--- src/rtl/pyramid_downsampler.sv ---
// 2:1 image pyramid step: reads a raster source from a fixed-latency BRAM and writes a
// half-resolution image, either by decimation or by 2x2 box averaging.
module pyramid_downsampler #(
  parameter int unsigned WIDTH      = 64,
  parameter int unsigned HEIGHT     = 64,
  parameter int unsigned BIT_DEPTH  = 8,
  parameter int unsigned RD_LATENCY = 2
) (
  input  logic                              clk_100mhz,
  input  logic                              sys_rst_n,
  input  logic                              start,
  input  logic                              mode,
  output logic                              busy,
  output logic                              done,
  output logic [$clog2(WIDTH*HEIGHT)-1:0]   src_addr,
  output logic                              src_en,
  input  logic [BIT_DEPTH-1:0]              src_data,
  output logic [$clog2(WIDTH*HEIGHT/4)-1:0] dst_addr,
  output logic [BIT_DEPTH-1:0]              dst_data,
  output logic                              dst_we
);

  localparam int unsigned AW   = $clog2(WIDTH * HEIGHT);
  localparam int unsigned DAW  = $clog2(WIDTH * HEIGHT / 4);
  localparam int unsigned OW   = WIDTH / 2;
  localparam int unsigned OH   = HEIGHT / 2;
  localparam int unsigned NOUT = OW * OH;
  localparam int unsigned XW   = (OW > 1) ? $clog2(OW) : 1;
  localparam int unsigned YW   = (OH > 1) ? $clog2(OH) : 1;
  localparam int unsigned SW   = BIT_DEPTH + 2;
  localparam int unsigned LAT  = RD_LATENCY;

  typedef enum logic [1:0] {StIdle, StIssue, StDrain, StDone} state_e;

  state_e             state_q, state_d;
  logic               mode_q, mode_d;
  logic [XW-1:0]      ox_q, ox_d, ox_n;
  logic [YW-1:0]      oy_q, oy_d, oy_n;
  logic [1:0]         sub_q, sub_d, sub_n;
  logic [AW-1:0]      src_addr_q, src_addr_d, addr_n;
  logic [DAW-1:0]     wr_cnt_q, dst_addr_q;
  logic [BIT_DEPTH-1:0] dst_data_q;
  logic               dst_we_q;
  logic [SW-1:0]      acc_q, sum;
  logic [LAT-1:0]     vld_q, lst_q;
  logic               last_x, last_y, grp_end, last_rd, last_wr, accept;

  assign last_x  = (ox_q == XW'(OW - 1));
  assign last_y  = (oy_q == YW'(OH - 1));
  // A group is one read when decimating, four reads (sub 0..3) when averaging.
  assign grp_end = !mode_q || (sub_q == 2'd3);
  assign last_rd = grp_end && last_x && last_y;
  assign last_wr = dst_we_q && (dst_addr_q == DAW'(NOUT - 1));
  assign accept  = (state_q == StIdle) && start;
  assign sum     = acc_q + SW'(src_data);

  // State register
  always_ff @(posedge clk_100mhz or negedge sys_rst_n) begin
    if (!sys_rst_n) begin
      state_q <= StIdle;
    end else begin
      state_q <= state_d;
    end
  end

  // Next-state logic
  always_comb begin
    state_d = state_q;
    unique case (state_q)
      StIdle:  if (start) state_d = StIssue;
      StIssue: if (last_rd) state_d = StDrain;
      StDrain: if (last_wr) state_d = StDone;
      StDone:  state_d = StIdle;
      default: state_d = StIdle;
    endcase
  end

  // FSM outputs
  always_comb begin
    busy   = 1'b0;
    done   = 1'b0;
    src_en = 1'b0;
    unique case (state_q)
      StIssue: begin
        busy   = 1'b1;
        src_en = 1'b1;
      end
      StDrain: busy = 1'b1;
      StDone:  done = 1'b1;
      default: ;
    endcase
  end

  // Read cursor advance: sub steps (0,0),(1,0),(0,1),(1,1) inside a 2x2 block
  always_comb begin
    sub_n = sub_q + 2'd1;
    ox_n  = ox_q;
    oy_n  = oy_q;
    if (grp_end) begin
      sub_n = 2'd0;
      if (last_x) begin
        ox_n = '0;
        oy_n = oy_q + YW'(1);
      end else begin
        ox_n = ox_q + XW'(1);
      end
    end
    addr_n = AW'(32'(ox_n) * 2 + 32'(sub_n[0]) + WIDTH * (32'(oy_n) * 2 + 32'(sub_n[1])));
  end

  always_comb begin
    mode_d     = mode_q;
    ox_d       = ox_q;
    oy_d       = oy_q;
    sub_d      = sub_q;
    src_addr_d = src_addr_q;
    if (accept) begin
      mode_d     = mode;
      ox_d       = '0;
      oy_d       = '0;
      sub_d      = '0;
      src_addr_d = '0;
    end else if ((state_q == StIssue) && !last_rd) begin
      ox_d       = ox_n;
      oy_d       = oy_n;
      sub_d      = sub_n;
      src_addr_d = addr_n;
    end
  end

  always_ff @(posedge clk_100mhz or negedge sys_rst_n) begin
    if (!sys_rst_n) begin
      mode_q     <= 1'b0;
      ox_q       <= '0;
      oy_q       <= '0;
      sub_q      <= '0;
      src_addr_q <= '0;
    end else begin
      mode_q     <= mode_d;
      ox_q       <= ox_d;
      oy_q       <= oy_d;
      sub_q      <= sub_d;
      src_addr_q <= src_addr_d;
    end
  end

  // In-flight read tags: the top bit lines up with the cycle src_data is valid.
  always_ff @(posedge clk_100mhz or negedge sys_rst_n) begin
    if (!sys_rst_n) begin
      vld_q      <= '0;
      lst_q      <= '0;
      acc_q      <= '0;
      wr_cnt_q   <= '0;
      dst_addr_q <= '0;
      dst_data_q <= '0;
      dst_we_q   <= 1'b0;
    end else begin
      vld_q    <= (vld_q << 1) | LAT'(src_en);
      lst_q    <= (lst_q << 1) | LAT'(src_en & grp_end);
      dst_we_q <= 1'b0;
      if (accept) begin
        wr_cnt_q <= '0;
      end
      if (vld_q[LAT-1]) begin
        if (lst_q[LAT-1]) begin
          dst_we_q   <= 1'b1;
          dst_data_q <= mode_q ? sum[SW-1:2] : src_data;
          dst_addr_q <= wr_cnt_q;
          wr_cnt_q   <= wr_cnt_q + DAW'(1);
          acc_q      <= '0;
        end else begin
          acc_q <= sum;
        end
      end
    end
  end

  assign src_addr = src_addr_q;
  assign dst_addr = dst_addr_q;
  assign dst_data = dst_data_q;
  assign dst_we   = dst_we_q;

endmodule

--- config.mk ---
export PLATFORM = asap7
export DESIGN_NAME = pyramid_downsampler
export DESIGN_NICKNAME = d
export VERILOG_FILES = /design/src/rtl/pyramid_downsampler.sv
export SDC_FILE = /design/constraint.sdc
export NUM_CORES = 1
export LEC_CHECK = 0
export ABC_CLOCK_PERIOD_IN_PS = 490
export CAP_MARGIN = 20
export CORE_MARGIN = 1.2
export CORE_UTILIZATION = 60
export CORNER = TC
export CTS_CLUSTER_SIZE = 28
export DETAILED_ROUTE_END_ITERATION = 8
export DONT_BUFFER_PORTS = 1
export PLACE_DENSITY = 0.84
export SLEW_MARGIN = 5
export SYNTH_ARGS = -nofsm -noshare
export SYNTH_HDL_FRONTEND = slang
export SYNTH_SLANG_ARGS = --single-unit
export TNS_END_PERCENT = 100
--- constraint.sdc ---
# times in ps, capacitances in fF
create_clock -name clk_100mhz -period 490 [get_ports clk_100mhz]
set_clock_uncertainty 10 [all_clocks]
set_input_delay 98 -clock clk_100mhz [delete_from_list [all_inputs] [get_ports clk_100mhz]]
set_output_delay 98 -clock clk_100mhz [all_outputs]
set_load 0.5 [all_outputs]
**Yosys cells after proc, flatten, opt, wreduce, memory -nomap -nowiden**

Index checks and enable logic that the tools add are counted.

- Register bits: 70
- Input port bits: 12
- Output and inout bits: 34
- Logic and storage cells: 74

- Add/subtract/negate cells: 8
- Equal/unequal tests: 10
- Multiplexer cells: 27
- Bitwise logic cells: 3
- Reduce and logical (&&, ||, !) cells: 13

Operators with widths:

| kind | count |
|---|---|
| 10-bit 2-to-1 mux | 4 |
| 5-bit 2-to-1 mux | 8 |
| 12-bit 2-to-1 mux | 2 |
| 7-bit by 12-bit adder with 12-bit output | 1 |
| 2-bit 2-to-1 mux | 6 |
| 10-bit by 1-bit adder with 10-bit output (second input constant) | 1 |
| 10-bit by 8-bit adder with 10-bit output | 1 |
| 5-bit by 1-bit adder with 5-bit output (second input constant) | 2 |
| 10-bit equality test (second input constant) | 1 |
| 5-bit equality test (second input constant) | 2 |
| 8-bit 2-to-1 mux | 1 |
| 2-bit one-hot mux with 4 select lines | 1 |
| 6-bit by 1-bit adder with 7-bit output | 1 |
| 6-bit by 1-bit adder with 6-bit output | 1 |
| 2-bit equality test (second input constant) | 3 |
| 2-bit inequality test (second input constant) | 3 |
| 1-bit logical AND | 5 |
| 1-bit 2-to-1 mux | 5 |
| 2-bit by 1-bit bitwise OR with 2-bit output | 2 |
| 3-bit AND reduction | 1 |
| 2-bit by 1-bit adder with 2-bit output (second input constant) | 1 |
| 2-bit by 1-bit equality test with 1-bit output (second input constant) | 1 |
| 1-bit logical NOT | 2 |
| 2-bit logical NOT | 1 |
| other kinds (5) | 5 |

**Logic depth before layout (Yosys ltp)**

- Depth in word-level cells: 8
- Mapped depth: 8
- Depth with buffers taken out: 8

**Worst setup path after synthesis**

Ideal clock, no wire load.

- Kind: flip-flop to flip-flop
- Start point: register lst_q[1]
- End point: register wr_cnt_q[9]
- Library setup time: 8.6 ps
- Data arrival time: 312.0 ps
- Data required time: 471.4 ps
- Path slack: 159.4 ps
- Cell stages (with the launch flop): 8
- Path buffers: 1
- Clock period less this slack: 330.6 ps
- Cells stage by stage: DFFASRHQNx1 > OR2x2 > BUFx6f > OR5x1 > OR4x1 > OR2x2 > OA211x2 > AO21x1

- Longest elaborated chain between the ends: 2

Ends and longest elaborated chain:

| what | line | RTL |
|---|---|---|
| from (decl) | 45 | `logic [LAT-1:0] vld_q, lst_q;` |
| from (signal assigned) | 159 | `lst_q <= (lst_q << 1) \| LAT'(src_en & grp_end);` |
| 10-bit 2-to-1 mux | 165 | `if (lst_q[LAT-1]) begin` |
| 10-bit 2-to-1 mux | 164 | `if (vld_q[LAT-1]) begin` |
| to (signal assigned) | 169 | `wr_cnt_q <= wr_cnt_q + DAW'(1);` |
| to (decl) | 41 | `logic [DAW-1:0] wr_cnt_q, dst_addr_q;` |

Every way passes these cells.
A chain may end at the register's enable or synchronous reset.

**Worst setup path in the final report**

- Start point: register vld_q[1]
- End point: register wr_cnt_q[9]

- Longest elaborated chain between the ends: 1

Ends and longest elaborated chain:

| what | line | RTL |
|---|---|---|
| from (decl) | 45 |  |
| from (signal assigned) | 158 | `vld_q <= (vld_q << 1) \| LAT'(src_en);` |
| 10-bit 2-to-1 mux | 164 |  |

Every way passes these cells.

==> flow_metrics.env <==
export IMPL_status="completed"
export IMPL_io_pins=46
export IMPL_p_sw_mw=0.0628
export IMPL_swShare_pct=29.8
export IMPL_tns_ps=0
export IMPL_grt_pass1_vias=3074
export IMPL_coreArea_um2=80.4
export IMPL_final_max_slew_viol_count=0
export IMPL_timing_final_hold_violations=0
export IMPL_p_leak_nw=40.6
export IMPL_worstPathMaxFanout=18
export IMPL_pwr_density_cell_mw_per_mm2=3880
export IMPL_critPathRequiredTime_ps=538
export IMPL_start_kind="register"
export IMPL_ctsHtreeMaxLevel=3
export IMPL_grt_pass1_wl_um=1470
export IMPL_seq_area_frac_synth_pct=44.6
export IMPL_clock_path_buffers=2
export IMPL_fin_crit_sh_pct=77.5
export IMPL_hp_class="input port to register"
export IMPL_final_layout_size_suffix_gt1_share_pct=20.4
export IMPL_clk_latency_ps=64
export IMPL_postLayoutCoreUtil_pct=67.6
export IMPL_yosys_warnings=1
export IMPL_arrival_ps=428
export IMPL_fp_dieW_um=11.5
export IMPL_wl_m2_um=297
export IMPL_total_power_mw=0.211
export IMPL_postSynthAreaPerCell_um2=0.135
export IMPL_finalSetupViolCount=0
export IMPL_synth_top_area_cell="DFFASRHQNx1"
export IMPL_via_per_inst=6.81
export IMPL_vias=3357
export IMPL_final_area_um2=54.3
export IMPL_drt_iter0_drc=95
export IMPL_wl_um=903
export IMPL_nets=435
export IMPL_firstDrtPassIters=3
export IMPL_cts_tree="done"
export IMPL_cts_sinks=58
export IMPL_root_buffer="BUFx2"
export IMPL_drcViolationCount=0
export IMPL_cp_end_kind="register"
export IMPL_internal_power_mw=0.148
export IMPL_rsz0062_at_grt="false"
export IMPL_area_growth_pct=10.2
export IMPL_die_area_um2=131
export IMPL_synth_top_cell_area_share_pct=44.6
export IMPL_p_clk_share_pct=46.8
export IMPL_synth_seq_cells=58
export IMPL_overflow=0
export IMPL_synth_cell_types=34
export IMPL_worst_pin_slew_ps=286
export IMPL_pre_cts_slack_ps=118
export IMPL_grt_use_total_pct=8.63
export IMPL_slew_headroom_pct=10.8
export IMPL_pwr_share_comb_pct=7.1
export IMPL_yosys_top_cells_area="DFFASRHQNx1, INVx1, NAND2x1"
export IMPL_dr_wl_m4_um=119
export IMPL_cts_buffers=9
export IMPL_drtAntennaViolNets=0
export IMPL_start_util_pct=61.4
export IMPL_sequentialPowerShare_pct=46.0
export IMPL_antenna_cells=0
export IMPL_setup_slack_ps=110
export IMPL_path_class="register to register"
export IMPL_routedWlPerCell_um=1.83
export IMPL_fill_cells=420
export IMPL_syn_cell_area_um2=49.3
export IMPL_grt_start_max_net_pins=59
export IMPL_max_freq_mhz=2630
export IMPL_fp_row_count=33
export IMPL_io_buffers=0
export IMPL_maxCapViolCount=0
export IMPL_die_h_um=11.5
export IMPL_ir_drop_mv=1.15
export IMPL_syn_inst=366
export IMPL_wl_m3_um=460
export IMPL_gp_congestion=0.568
export IMPL_dpl_hpwl_um=686
export IMPL_clk_pin_slew_worst_paths_ps=33
export IMPL_period_needed_ps=380
export IMPL_postPlaceCellArea_um2=52.7
==> cell families after synthesis <==
kind of cell | count (synthesis) | synth area share (%)
AO/OA/AOI/OAI | 80 | 18.7
flip-flops | 58 | 44.6
other | 1 | 0.0887
adder cells (fa/ha/maj) | 3 | 0.946
XOR/XNOR | 14 | 4.55
buffers and inverters | 90 | 8.96
AND/OR/NAND/NOR | 120 | 22.1
==> per-stage QoR <==
stage | cells | hold slack (ps)
3_5_place_dp | 476 | 38.3
2_1_floorplan | 423 | 36.6
4_1_cts | 493 | 35.2
3_3_place_gp | 476 | 37.0
5_1_grt | 493 | 30.6
6_report | 493 | 35.7
==> sequential cells by signal, summed over array words and instances, names as in the netlist, 4 cells and up <==
signal,count
oy_q,5
dst_data,8
wr_cnt_q,10
dst_addr,10
acc_q,10
ox_q,4
==> power groups by stage <==
stage          Clock [mW]  Sequential, mW  Combinational [mW]
2_1_floorplan           0           0.100              0.0116
3_3_place_gp            0           0.100              0.0121
3_5_place_dp            0           0.100              0.0122
4_1_cts            0.0992          0.0971              0.0149
5_1_grt             0.105          0.0971              0.0162
6_report           0.0988          0.0971              0.0151
==> layout make-up <==
type                    count  area [µm²]  share of cell area (%)
clock buffers              13        1.31                    2.41
clock inverters             3       0.233                   0.429
multi-input cells         217        22.9                    42.1
well taps                  66        1.92                    3.54
flip-flops and latches     58        22.0                    40.5
repair buffers              2       0.160                   0.295
inverters                  76        3.32                    6.12
tie cells                  58        2.54                    4.67
==> cell usage in the layout (no fill, tap or decap), types with 8 or more instances in the layout <==
master / Yosys / layout
TIEHIx1: 1 / 58
NAND2x1: 28 / 28
OR3x1: 20 / 20
DFFASRHQNx1: 58 / 58
AND2x2: 14 / 14
NOR2x1: 12 / 12
OA21x2: 20 / 20
AND3x1: 23 / 23
INVx1: 76 / 76
BUFx2: 13 / 11
OR4x1: 8 / 8
XNOR2x2: 12 / 12
AOI21x1: 9 / 9
AO21x1: 20 / 20
==> worst paths after layout <==
kind	startpoint	endpoint	slack, ps	cells after the start
worst max-delay path	vld_q[1]$_DFF_PN0_	wr_cnt_q[9]$_DFF_PN0_	110	6
worst min-delay path	src_data[0]	acc_q[0]$_DFFE_PN0P_	36	2
worst max register to register	vld_q[1]$_DFF_PN0_	wr_cnt_q[9]$_DFF_PN0_	110	6
worst min register to register	lst_q[0]$_DFF_PN0_	lst_q[1]$_DFF_PN0_	36	1
max in group asynchronous	sys_rst_n	ox_q[0]$_DFFE_PN0P_	332	1
min in group asynchronous	sys_rst_n	acc_q[6]$_DFFE_PN0P_	59	1
==> what timing repair did <==
action	in CTS	in global routing
hold endpoints to repair	58	0
setup buffers	0	0
hold buffers	1	0
resized for setup	0	0
==> metal layers <==
metal | GRT usage (%) | vias to the layer above | part of all wire [%]
M6 | 0 | 0 | 0
M7 | 0 | - | 0
M3 | 17.8 | 253 | 51
M2 | 18.2 | 1819 | 33
M1 | - | 1253 | -
M4 | 3.68 | 32 | 13
M5 | 2.47 | 0 | 2.9
==> Yosys cell counts <==
master       instances
AND2x2              14
AND3x1              23
AND4x1               2
AO211x2              1
AO21x1              20
AO221x1              3
AO22x1               7
AO31x2               2
AO32x1               1
AOI21x1              9
AOI22x1              1
BUFx2               13
BUFx6f               1
DFFASRHQNx1         58
FAx1                 1
INVx1               76
MAJx2                2
NAND2x1             28
NAND3x1              1
NOR2x1              12
NOR3x1               1
OA211x2              7
OA21x2              20
OA222x2              1
OA31x2               1
OAI21x1              5
OAI22x1              2
OR2x2                7
OR3x1               20
OR4x1                8
OR5x1                4
TIEHIx1              1
XNOR2x2             12
XOR2x2               2
==> worst max-delay path: stages (launching register included) <==
cell         delay, ps
DFFASRHQNx1         96
OR2x2               63
OR5x1               67
OR4x1               49
OR2x2               32
OA211x2             33
AO21x1              22
No activity file was read; power rests on OpenSTA's default activity.
